==> src/rtl/rob_pkg.sv <==
// Reorder buffer shared types.
// Reservation stations and dispatch import this to size their tags.
package rob_pkg;

   localparam int ROB_INDEX_BITS_DEF = 4;

   typedef struct packed {
      logic        busy;
      logic        ready;
      logic [4:0]  rd;
      logic [31:0] data;
   } rob_entry_t;

endpackage

==> src/rtl/rob_if.sv <==
// Dispatch / CDB / lookup / retire bundle of the reorder buffer.
// The master side is dispatch plus regfile; the slave side is the ROB.
interface rob_if
   import rob_pkg::*;
#(
   parameter int IW = ROB_INDEX_BITS_DEF
) ();

   logic          flush;
   logic          alloc_req;
   logic [4:0]    alloc_rd;
   logic          alloc_ready;
   logic [IW-1:0] alloc_idx;

   logic          cdb_valid;
   logic [IW-1:0] cdb_idx;
   logic [31:0]   cdb_data;

   logic [IW-1:0] q1_idx;
   logic [IW-1:0] q2_idx;
   logic          q1_ready;
   logic          q2_ready;
   logic [31:0]   q1_data;
   logic [31:0]   q2_data;

   logic          commit_valid;
   logic [4:0]    commit_rd;
   logic [31:0]   commit_data;
   logic [IW-1:0] rob_head;
   logic          full;
   logic          empty;

   modport master (
      output flush, alloc_req, alloc_rd,
      output cdb_valid, cdb_idx, cdb_data,
      output q1_idx, q2_idx,
      input  alloc_ready, alloc_idx,
      input  q1_ready, q2_ready, q1_data, q2_data,
      input  commit_valid, commit_rd, commit_data,
      input  rob_head, full, empty
   );

   modport slave (
      input  flush, alloc_req, alloc_rd,
      input  cdb_valid, cdb_idx, cdb_data,
      input  q1_idx, q2_idx,
      output alloc_ready, alloc_idx,
      output q1_ready, q2_ready, q1_data, q2_data,
      output commit_valid, commit_rd, commit_data,
      output rob_head, full, empty
   );

endinterface

==> src/rtl/rob.sv <==
// Reorder buffer: allocates tags at dispatch, captures CDB results,
// answers renamed-operand lookups and retires in program order.
module rob
   import rob_pkg::*;
#(
   parameter int ROB_INDEX_BITS = ROB_INDEX_BITS_DEF
) (
   input logic  clk,
   input logic  rst,
   rob_if.slave bus
);

   localparam int DEPTH = 2 ** ROB_INDEX_BITS;

   typedef logic [ROB_INDEX_BITS-1:0] idx_t;

   rob_entry_t              ent [DEPTH];
   idx_t                    head;
   idx_t                    tail;
   logic [ROB_INDEX_BITS:0] count;

   rob_entry_t head_ent;
   logic       full;
   logic       do_alloc;
   logic       do_commit;
   logic       cdb_hit;

   // count tops out at DEPTH, so its MSB alone marks full
   assign full      = count[ROB_INDEX_BITS];
   assign head_ent  = ent[head];
   assign do_commit = head_ent.busy && head_ent.ready;
   assign do_alloc  = bus.alloc_req && !full;
   assign cdb_hit   = bus.cdb_valid && ent[bus.cdb_idx].busy;

   assign bus.alloc_ready  = !full;
   assign bus.alloc_idx    = tail;
   assign bus.full         = full;
   assign bus.empty        = (count == '0);
   assign bus.rob_head     = head;
   assign bus.commit_valid = do_commit;
   assign bus.commit_rd    = head_ent.rd;
   assign bus.commit_data  = head_ent.data;

   function automatic logic [32:0] lookup(
      input rob_entry_t  e,
      input logic        byp,
      input logic [31:0] byp_data
   );
      if (!e.busy)
         return '0;
      if (byp)
         return {1'b1, byp_data};
      return {e.ready, e.data};
   endfunction

   // same-cycle CDB results bypass the entry array
   assign {bus.q1_ready, bus.q1_data} = lookup(
      ent[bus.q1_idx],
      bus.cdb_valid && (bus.cdb_idx == bus.q1_idx),
      bus.cdb_data);

   assign {bus.q2_ready, bus.q2_data} = lookup(
      ent[bus.q2_idx],
      bus.cdb_valid && (bus.cdb_idx == bus.q2_idx),
      bus.cdb_data);

   always_ff @(posedge clk) begin
      if (rst || bus.flush) begin
         for (int i = 0; i < DEPTH; i++)
            ent[i] <= '0;
         head  <= '0;
         tail  <= '0;
         count <= '0;
      end else begin
         if (cdb_hit) begin
            ent[bus.cdb_idx].ready <= 1'b1;
            ent[bus.cdb_idx].data  <= bus.cdb_data;
         end
         if (do_commit) begin
            ent[head].busy <= 1'b0;
            head           <= head + 1'b1;
         end
         if (do_alloc) begin
            ent[tail] <= '{busy:  1'b1,
                           ready: 1'b0,
                           rd:    bus.alloc_rd,
                           data:  '0};
            tail      <= tail + 1'b1;
         end
         unique case ({do_alloc, do_commit})
            2'b10:   count <= count + 1'b1;
            2'b01:   count <= count - 1'b1;
            default: count <= count;
         endcase
      end
   end

endmodule

==> src/flat_wrapper.sv <==
// flat-port wrapper written by rule: the top's interface ports become plain ports
module rob_flat import rob_pkg::*;
#(
   parameter int ROB_INDEX_BITS = ROB_INDEX_BITS_DEF
)
  (clk, rst, bus_flush, bus_alloc_req, bus_alloc_rd, bus_cdb_valid, bus_cdb_idx, bus_cdb_data, bus_q1_idx, bus_q2_idx, bus_alloc_ready, bus_alloc_idx, bus_q1_ready, bus_q2_ready, bus_q1_data, bus_q2_data, bus_commit_valid, bus_commit_rd, bus_commit_data, bus_rob_head, bus_full, bus_empty);
  rob_if #(.IW(4)) bus_i ();
  input logic clk;
  input logic rst;
  input wire logic [$bits(bus_i.flush)-1:0] bus_flush;
  input wire logic [$bits(bus_i.alloc_req)-1:0] bus_alloc_req;
  input wire logic [$bits(bus_i.alloc_rd)-1:0] bus_alloc_rd;
  input wire logic [$bits(bus_i.cdb_valid)-1:0] bus_cdb_valid;
  input wire logic [$bits(bus_i.cdb_idx)-1:0] bus_cdb_idx;
  input wire logic [$bits(bus_i.cdb_data)-1:0] bus_cdb_data;
  input wire logic [$bits(bus_i.q1_idx)-1:0] bus_q1_idx;
  input wire logic [$bits(bus_i.q2_idx)-1:0] bus_q2_idx;
  output wire logic [$bits(bus_i.alloc_ready)-1:0] bus_alloc_ready;
  output wire logic [$bits(bus_i.alloc_idx)-1:0] bus_alloc_idx;
  output wire logic [$bits(bus_i.q1_ready)-1:0] bus_q1_ready;
  output wire logic [$bits(bus_i.q2_ready)-1:0] bus_q2_ready;
  output wire logic [$bits(bus_i.q1_data)-1:0] bus_q1_data;
  output wire logic [$bits(bus_i.q2_data)-1:0] bus_q2_data;
  output wire logic [$bits(bus_i.commit_valid)-1:0] bus_commit_valid;
  output wire logic [$bits(bus_i.commit_rd)-1:0] bus_commit_rd;
  output wire logic [$bits(bus_i.commit_data)-1:0] bus_commit_data;
  output wire logic [$bits(bus_i.rob_head)-1:0] bus_rob_head;
  output wire logic [$bits(bus_i.full)-1:0] bus_full;
  output wire logic [$bits(bus_i.empty)-1:0] bus_empty;
  assign bus_i.flush = bus_flush;
  assign bus_i.alloc_req = bus_alloc_req;
  assign bus_i.alloc_rd = bus_alloc_rd;
  assign bus_i.cdb_valid = bus_cdb_valid;
  assign bus_i.cdb_idx = bus_cdb_idx;
  assign bus_i.cdb_data = bus_cdb_data;
  assign bus_i.q1_idx = bus_q1_idx;
  assign bus_i.q2_idx = bus_q2_idx;
  assign bus_alloc_ready = bus_i.alloc_ready;
  assign bus_alloc_idx = bus_i.alloc_idx;
  assign bus_q1_ready = bus_i.q1_ready;
  assign bus_q2_ready = bus_i.q2_ready;
  assign bus_q1_data = bus_i.q1_data;
  assign bus_q2_data = bus_i.q2_data;
  assign bus_commit_valid = bus_i.commit_valid;
  assign bus_commit_rd = bus_i.commit_rd;
  assign bus_commit_data = bus_i.commit_data;
  assign bus_rob_head = bus_i.rob_head;
  assign bus_full = bus_i.full;
  assign bus_empty = bus_i.empty;
  rob #(.ROB_INDEX_BITS(ROB_INDEX_BITS)) u_core (.clk(clk), .rst(rst), .bus(bus_i));
endmodule
==> config.mk <==
export PLATFORM = ihp-sg13g2
export DESIGN_NAME = rob_flat
export DESIGN_NICKNAME = d
export VERILOG_FILES = /design/src/rtl/rob_pkg.sv /design/src/rtl/rob_if.sv /design/src/rtl/rob.sv /design/src/flat_wrapper.sv
export SDC_FILE = /design/constraint.sdc
export NUM_CORES = 1
export LEC_CHECK = 0
export BUFFER_PORTS_ARGS = -buffer_cell sg13g2_buf_1
export CORE_ASPECT_RATIO = 1.1
export CORE_MARGIN = 17
export CORE_UTILIZATION = 35
export DETAILED_ROUTE_END_ITERATION = 10
export GPL_TIMING_DRIVEN = 0
export PLACE_DENSITY = 0.53
export SETUP_SLACK_MARGIN = 0.4
export SLEW_MARGIN = 20
export SYNTH_ARGS = -nofsm -noshare
export SYNTH_HDL_FRONTEND = slang
export SYNTH_SLANG_ARGS = --single-unit
==> constraint.sdc <==
create_clock -name clk -period 2.4 [get_ports clk]
set_input_delay 0.48 -clock clk [delete_from_list [all_inputs] [get_ports clk]]
set_output_delay 0.48 -clock clk [all_outputs]
set_load 0.05 [all_outputs]
# ---- Yosys cells after proc, flatten, opt, wreduce, memory -nomap -nowiden
# Memory sizes are Yosys's and may differ from the RTL's. A register that Yosys moved wholly into a read port is not among the register bits.
# Cells that the tools add are included.
dict set report word_totals {
  regBits 13
  ramBits 624
  inputBits 54
  out_inout_bits 115
  mem_count 1
}
# name words width rd rd_ports_with_merged_regs write_ports line
set memory_table {}
lappend memory_table {u_core.ent 16 39 4 1 16 rob.sv:17} ;# rob_entry_t ent [DEPTH];
dict set report op_classes {
  n_addsub 4
  eq_ne 4
  n_mux 35
  n_reduce_logical 12
}
# operator n
set op_table {}
lappend op_table {{$mux 33} 8}
lappend op_table {{$mux 39} 3}
lappend op_table {{$reduce_or 39->1} 3}
lappend op_table {{$mux 4} 5}
lappend op_table {{$mux 1} 16}
lappend op_table {{$pmux 5 s2} 1}
lappend op_table {{$add 4x1->4 const B} 2}
lappend op_table {{$eq 4x4->1} 2}
lappend op_table {{$add 5x1->5 const B} 1}
lappend op_table {{$logic_and 1x1->1} 5}
lappend op_table {{$logic_not 5->1} 1}
lappend op_table {{$sub 5x1->5 const B} 1}
lappend op_table {{$mux 2} 2}
lappend op_table {{$eq 2x1->1 const B} 1}
lappend op_table {{$eq 2x2->1 const B} 1}
lappend op_table {{$reduce_bool 2->1} 1}
lappend op_table {{$logic_not 1->1} 1}
lappend op_table {{$logic_or 1x1->1} 1}

# ---- Longest topological paths before layout
# Gate-level depths: netlist of run 1.
dict set report logic_depth {
  depth_word 7
  depth_mapped 12
}

# ---- Least setup slack after synthesis of run 1
# OpenSTA, ideal clock, no wires.
dict set report synth_path {
  path_type {input-to-output}
  startpoint {input bus_q2_idx[0]}
  endpoint {output bus_q2_data[17]}
  arrival_time_ns 1.706
  path_slack_ns 0.214
  stages 7
  path_buffers 3
  path_cell_list {buf_4 buf_2 buf_2 mux4_1 mux4_1 nand2_1 a21oi_1}
}
dict set report synth_via {
  elab_chain_cells 6
  elab_cells_between_ends 8
  cone_classes {eq/ne (1); mux (5); reduce/logical (1); memory (1)}
}
# element line
set synth_lines {}
lappend synth_lines {{start, declared} flat_wrapper.sv:17} ;# input wire logic [$bits(bus_i.q2_idx)-1:0] bus_q2_idx;
lappend synth_lines {{$eq 4x4->1} rob.sv:64} ;# bus.cdb_valid && (bus.cdb_idx == bus.q2_idx),
lappend synth_lines {{$logic_and 1x1->1} rob.sv:64}
lappend synth_lines {{$mux 1 (2 in series)} rob.sv:51} ;# if (byp)
lappend synth_lines {{$mux 33} rob.sv:53} ;# return {e.ready, e.data};
lappend synth_lines {{$mux 33 (*)} rob.sv:51}
lappend synth_lines {{end, declared} flat_wrapper.sv:23} ;# output wire logic [$bits(bus_i.q2_data)-1:0] bus_q2_data;
# Mark *: on every way between the ends. The rest lies on a longest branch, timed or not. The select of a mux whose other input is x is not followed.

==> results by group, run 1 <==
STA
  • Setup-failing EPs final: 0
  • Hold slack: just under 0.3 ns
  • Setup TNS: 0 ns
  • Final Max Tran Viols: 0
  • Setup ws final: 0.146 ns
  • Fmax: approximately 440 MHz
  • Worst Skew: about 0.011 ns
  • Max-fanout violation count: 1
  • Actual slew at the worst max-slew pin: around 0.44 ns
  • Fin crit share: 0.939
  • Final Critical Period: between 2 and 2.5 ns
  • Hold Violations, Final: 0
  • Slew margin rel.: 0.824
  • RSZ-0062 raised after global routing: true

Power
  • PwrDens: approximately 290 nW/µm²
  • Pwr Total: approximately 27000 µW
  • Max VDD drop: approximately 11 mV
  • Leak Pwr: between 7 and 8 µW

Detailed routing
  • DRC Markers: 0
  • Drt pass-1 iters: 5
  • Via count: 32603
  • Via density: 6.92
  • Drt first-iter violations: between 2000 and 3000
  • Final wirelength: about 240 mm
  • Post-DRT Antenna Nets: 0
  • WL/cell: around 50 µm

Global routing
  • Metal4 GRT Util: 0.0101
  • GRT Residual Overflow: 0
  • Gr usage total: 0.126
  • Largest net degree at the start of global routing: 17
  • GR peak layer: Metal2
  • Initial antenna violation count: 3
  • First-pass GRT wire length: roughly 320 mm
  • Number of global-route vias before repair: 32181
  • Metal2 Track Usage GR: 0.295
  • Metal3 Track Usage GR: 0.209

Floorplan
  • Row cnt: between 100 and 150
  • Starting Density: 0.352
  • Well Taps: 0
  • Core Region: around 210000 µm²
  • Die area: 241000 µm²
  • I/O pin count: 169
  • Die H: 513 µm
  • Die X: 470 µm

Logic synthesis
  • Synth top cells by count: dfrbpq_1 (641), mux4_1 (526), inv_1 (525)
  • #FFs+latches synth: around 640
  • Yosys top cell by area: dfrbpq_1
  • Yosys warns: 1
  • Top post-synthesis cells by area: dfrbpq_1 (43%), mux4_1 (27%), a22oi_1 (7.5%), inv_1 (3.9%), buf_8 (3.1%)
  • Post-synth top area share: 0.430
  • Post-synth cell types: 36
  • Simple-gate portion of the synthesized area: 0.0583
  • Post-synthesis mux area share: 0.276
  • Top-count cell post-synth: dfrbpq_1
  • Mapped Cells: roughly 3400
  • Syn_area_per_cell: around 21 µm²
  • Main combinational cell family by area after synthesis: multiplexers
  • Compound-Gate Fraction of Synth Area: 0.101
  • Synthesized area: around 73000 µm²
  • Xor/xnor cell area share of the yosys netlist: 0.00338
  • Sequential share of the synthesized area: 0.430
  • Primary FF master, synth: dfrbpq_1

Cells and area
  • Share of post-route cells with drive strength above 1: 0.211
  • Reg area: between 30000 and 40000 µm²
  • Multi-input gate area: roughly 33000 µm²
  • Antenna cells: 0
  • Fill cells: 11693
  • Layout area overhead: 31.1%
  • Nets@finish: about 4800

Clock network
  • Clock Path Buffers: 3
  • CTS H-Tree Depth: 4
  • CTS tree: done
  • Hold Buf Count CTS: 0
  • Clock root buffer: buf_16
  • Clock-pin slew on the worst setup and hold paths: roughly 0.030 ns
  • Worst-skew pair later-pin latency: about 0.36 ns
  • # clock sinks: ~640
  • Cts bufs inserted: 98

Worst setup path
  • Most frequent CP cell: buf_16
  • RR Startpoint: u_core.ent[6][38]
  • WP data arrival: around 1.8 ns
  • Critical Path Max Stage Delay: 0.27 ns
  • Critical Path RT: between 1.5 and 2 ns
  • Flop-to-flop setup slack: approximately 0.48 ns
  • Crit-path slowest cell: mux4_1
  • CP Capture Type: output port
  • CP Launch Type: flop
  • Critical path cell sequence: buf_8, buf_16, buf_16, buf_2, buf_16, buf_16, buf_16, mux4_1, mux4_1, buf_4
  • Setup CP Type: reg -> out
  • Max FO, Critical Path: 8

Placement
  • Final HPWL DP: 192 mm
  • Final GP Congestion: around 0.48
  • Pre-CTS setup slack: -0.906 ns
  • Port bufs: 119

Min path
  • Hold WC Path Type: reg -> reg
  • Hold Crit Start: u_core.ent[3][32]

Job
  • Max-Cap Viols: 0

Run status
  • Status: finished with violations
  • Violations in the final reports: fanout limit
## layer usage
| layer | up-vias | share of wire | wire (µm) |
|---|---|---|---|
| Metal1 | 15443 | - | - |
| Metal2 | 15969 | 0.49 | 118000 |
| Metal3 | 1170 | 0.45 | 110000 |
| Metal5 | - | 0.00087 | 210 |
| Metal4 | 21 | 0.059 | 14300 |
## kinds of logic (layout without fill, tap and decap cells)
family / Yosys count / in the layout
AOI/OAI and AO/OA: 707 / 707
and+or+nand+nor: 524 / 524
DFF: 641 / 641
buffers and inverters: 987 / 1650
xor gates and xnor gates: 17 / 17
other: 1 / 641
muxes: 531 / 531
## placed cells by master, fill, tap and decap left out, drive strengths merged
| cell | count |
|---|---|
| a21o | 21 |
| a21oi | 84 |
| a221oi | 2 |
| a22oi | 508 |
| and2 | 13 |
| and3 | 2 |
| and4 | 2 |
| buf | 1122 |
| dfrbpq | 641 |
| inv | 528 |
| mux2 | 5 |
| mux4 | 526 |
| nand2 | 315 |
| nand2b | 14 |
| nand3 | 26 |
| nand3b | 12 |
| nand4 | 13 |
| nor2 | 58 |
| nor2b | 21 |
| nor3 | 33 |
| nor4 | 9 |
| o21ai | 92 |
| or2 | 5 |
| or3 | 1 |
| tiehi | 641 |
| xnor2 | 9 |
| xor2 | 8 |
## critical path, delay by kind of cell, from the launching register on
kind | cells | cell delay, ns
multiplexers | 2 | 0.52
flip-flops | 1 | 0.19
buffers and inverters | 8 | 0.69
## path summary, 6_finish.rpt
path              depth (start not counted)                  end
hold reg to reg                           2    u_core.ent[3][32]
setup / recovery                         10  bus_commit_data[15]
setup reg to reg                         10    u_core.ent[6][15]
hold / removal                            2    u_core.ent[3][32]
## area by class of cell
type | instances | area share
buffer | 460 | 0.0956
clock buffer | 114 | 0.0540
clock inverter | 1 | 0.0000568
inverter | 527 | 0.0300
multi-input combinational | 1779 | 0.340
sequential | 641 | 0.328
tie | 641 | 0.0486
timing repair buffer | 548 | 0.104
## timing repair
action	4_1_cts	5_1_grt
pin swaps	27	43
setup endpoints to repair	217	372
resized for setup	868	281
setup buffers	46	51
## state kept, by name, indices dropped and copies added (netlist names), named ones only
name,count
u_core.ent,624
u_core.bus.rob_head,4
u_core.count,5
u_core.bus.alloc_idx,4
## where the power goes
group / switching (µW) / total (µW) / internal [µW]
sequential: 2.87 / 14500 / 14500
combinational: 1080 / 2280 / 1190
clock: 3670 / 10600 / 6890
## per-stage QoR
| step | utilization | cell area, µm² | std cells |
|---|---|---|---|
| after floorplan | - | 78200 | 4048 |
| after global placement | 0.381 | 79100 | 4167 |
| after detailed placement | 0.393 | 81500 | 4499 |
| after CTS | 0.447 | 92700 | 4660 |
| after global routing | 0.462 | 95800 | 4711 |
| final | 0.462 | 95800 | 4711 |
No activity file was read; power rests on OpenSTA's default activity.
==> run 2: changes to the inputs <==
Settings changed: MAX_ROUTING_LAYER set to Metal4.
==> run 2 against run 1 <==
- first-iteration DRC count grew 0.74%
- critical endpoint is now bus_q2_data[2]
- largest cell class unchanged
- non-clock buffer count increased by 1
- routed wire length about the same
- count of clock-buffer cells in the layout unchanged
- the run still ends with fanout limit unresolved
- critical path type is now in -> out
- register-to-register slack hardly changed
==> results by group, run 2 (synthesis gave the netlist of run 1 again) <==
Floorplan
  • Die H: 513 µm (unchanged)
  • Die X: 470 µm (unchanged)
  • Starting Density: 0.352 (unchanged)
  • Row cnt: 126 (unchanged)
  • Well Taps: 0 (unchanged)
  • I/O pin count: 169 (unchanged)
  • Die area: 241000 µm² (unchanged)
  • Core Region: 207000 µm² (unchanged)

STA
  • Final Max Tran Viols: 0 (unchanged)
  • Setup ws final: 0.141 ns (was 0.146 ns)
  • Fmax: 443 MHz (was 444 MHz)
  • Slew margin rel.: 0.830 (was 0.824)
  • Fin crit share: 0.941 (was 0.939)
  • Setup-failing EPs final: 0 (unchanged)
  • Hold Violations, Final: 0 (unchanged)
  • Actual slew at the worst max-slew pin: 0.427 ns (was 0.442 ns)
  • Worst Skew: 0.0130 ns (was 0.0110 ns)
  • Max-fanout violation count: 1 (unchanged)
  • RSZ-0062 raised after global routing: true (unchanged)
  • Final Critical Period: 2.26 ns (was 2.25 ns)

Clock network
  • CTS H-Tree Depth: 4 (unchanged)
  • Clock root buffer: buf_16 (unchanged)
  • CTS tree: done (unchanged)
  • Hold Buf Count CTS: 0 (unchanged)
  • Cts bufs inserted: 98 (unchanged)
  • Clock Path Buffers: 3 (unchanged)
  • Clock-pin slew on the worst setup and hold paths: 0.02 ns (was 0.03 ns)
  • # clock sinks: 641 (unchanged)
  • Worst-skew pair later-pin latency: 0.36 ns (about the same)

Global routing
  • Initial antenna violation count: 2 (was 3)
  • First-pass GRT wire length: 323 mm (was 322 mm)
  • Gr usage total: 0.174 (was 0.126)
  • Number of global-route vias before repair: 32551 (was 32181)
  • GRT Residual Overflow: 0 (unchanged)
  • Largest net degree at the start of global routing: 17 (unchanged)

Run status
  • Violations in the final reports: fanout limit (unchanged)
  • Status: finished with violations (unchanged)

Placement
  • Placed inst area: 81500 µm² (unchanged)
  • Port bufs: 119 (unchanged)
  • Final GP Congestion: 0.590 (was 0.478)
  • Pre-CTS setup slack: -0.906 ns (unchanged)
  • Cell count after placement: 4499 (unchanged)
  • Final HPWL DP: 192 mm (unchanged)

Detailed routing
  • Drt first-iter violations: 2728 (was 2708)
  • Via density: 6.95 (was 6.92)
  • Post-DRT Antenna Nets: 0 (unchanged)
  • Drt pass-1 iters: 5 (unchanged)
  • Via count: 32767 (was 32603)
  • Final wirelength: 242 mm (about the same)
  • WL/cell: 51.4 µm (about the same)
  • DRC Markers: 0 (unchanged)

Worst setup path
  • Worst R2R End: u_core.ent[11][24] (was u_core.ent[6][15])
  • WP data arrival: 1.78 ns (was 1.77 ns)
  • Critical Path RT: 1.92 ns (about the same)
  • Worst R2R Path Depth: 14 (was 10)
  • RR Startpoint: u_core.ent[9][38] (was u_core.ent[6][38])
  • Flop-to-flop setup slack: 0.48 ns (about the same)
  • CP Capture Type: output port (unchanged)
  • Setup CP Type: in -> out (was reg -> out)
  • Max FO, Critical Path: 8 (unchanged)
  • CP Launch Type: primary input (was flop)

Cells and area
  • Commonest non-fill, non-tap cells in the layout: tiehi (641), dfrbpq_1 (638), mux4_1 (526) (unchanged)
  • Fill cells: 11683 (was 11693)
  • Nets@finish: 4751 (was 4750)
  • Final instance area: 96000 µm² (was 95800 µm²)
  • Share of post-route cells with drive strength above 1: 0.212 (was 0.211)
  • Commonest non-fill, non-tap cell in the layout: tiehi (unchanged)
  • Layout area overhead: 31.4% (was 31.1%)
  • Non-Filler Instances: 4713 (was 4711)
  • Top Registers: u_core.ent: 624 flops, u_core.count: 5 flops (unchanged)
  • Reg with most FFs: u_core.ent (unchanged)
  • Max reg flops: 624 (unchanged)

Min path
  • Worst Hold Path EP: u_core.ent[13][34] (was u_core.ent[3][32])
  • Hold WC Path Type: reg -> reg (unchanged)
  • Hold Crit Start: u_core.ent[13][34] (was u_core.ent[3][32])
  • Cell depth of the worst hold path: 2 (unchanged)

Power
  • Pwr Total: 27300 µW (about the same)
  • Max VDD drop: 11.0 mV (was 11.2 mV)
  • Leak Pwr: 7.77 µW (was 7.78 µW)
  • PwrDens: 285 nW/µm² (about the same)

Job
  • Max-Cap Viols: 0 (unchanged)
[run 2: cell count changes in the layout (fill, tap and decap cells not counted), sizes merged]
| cell | change |
|---|---|
| buf | +1 |
| antennanp | +1 |
[run 2: where the power goes]
group,switching (µW),internal [µW]
clock network,3670,6890
registers,2.93,14500
logic,1080,1200
[run 2: worst max-delay path by stage]
stage                                      to  cells after the start           start
after floorplan               bus_q2_data[23]                      7   bus_q2_idx[0]
after global placement        bus_q2_data[19]                      8   bus_q2_idx[3]
after detailed placement      bus_q2_data[19]                     10   bus_q2_idx[3]
after CTS                 bus_commit_data[31]                      9            flop
after global routing      bus_commit_data[31]                      9            flop
final                          bus_q2_data[2]                     12  bus_cdb_idx[1]
[run 2: worst max-delay path, cell delays in order]
cell and delay, ns:
buf_16 0.06, buf_16 0.07, buf_16 0.07, xor2_1 0.11, nor3_2 0.14, and3_1 0.17
buf_8 0.12, buf_16 0.09, buf_16 0.08, nand2_2 0.05, a21oi_2 0.19, buf_8 0.15
[run 2: what timing repair did]
action / in CTS / in global routing
gates resized for setup: 868 / 294
endpoints found under the setup margin: 217 / 372
pin swaps: 27 / 42
setup buffers: 46 / 52
[run 2: stage by stage]
stage / hold WS [ns] / util / TNS (ns)
6_report: 0.290 / 0.463 / 0
5_1_grt: 0.187 / 0.463 / -0.163
4_1_cts: 0.213 / 0.447 / 0
3_5_place_dp: 0.285 / 0.393 / -75.61
3_3_place_gp: 0.281 / 0.381 / -20.20
2_1_floorplan: 0.272 / - / 0
[run 2: final cells by class]
class,count,area (µm²),area share
Antenna cell,1,5.44,0.0000567
Buffer,460,9210,0.0959
Clock buffer,114,5170,0.0539
Clock inverter,1,5.44,0.0000567
Inverter,527,2870,0.0299
Multi-Input combinational cell,1779,32600,0.340
Sequential cell,641,31400,0.327
Tie cell,641,4650,0.0485
Timing Repair Buffer,549,10100,0.105
[run 2: metal layers]
metal   GRT usage  part of all wire  routed length (µm)  vias up
Metal5          -                 0                   0        -
Metal4    0.00718             0.059               14200        0
Metal3      0.209              0.46              110000     1330
Metal2      0.298              0.49              118000    15978
Metal1          -                 -                   -    15459
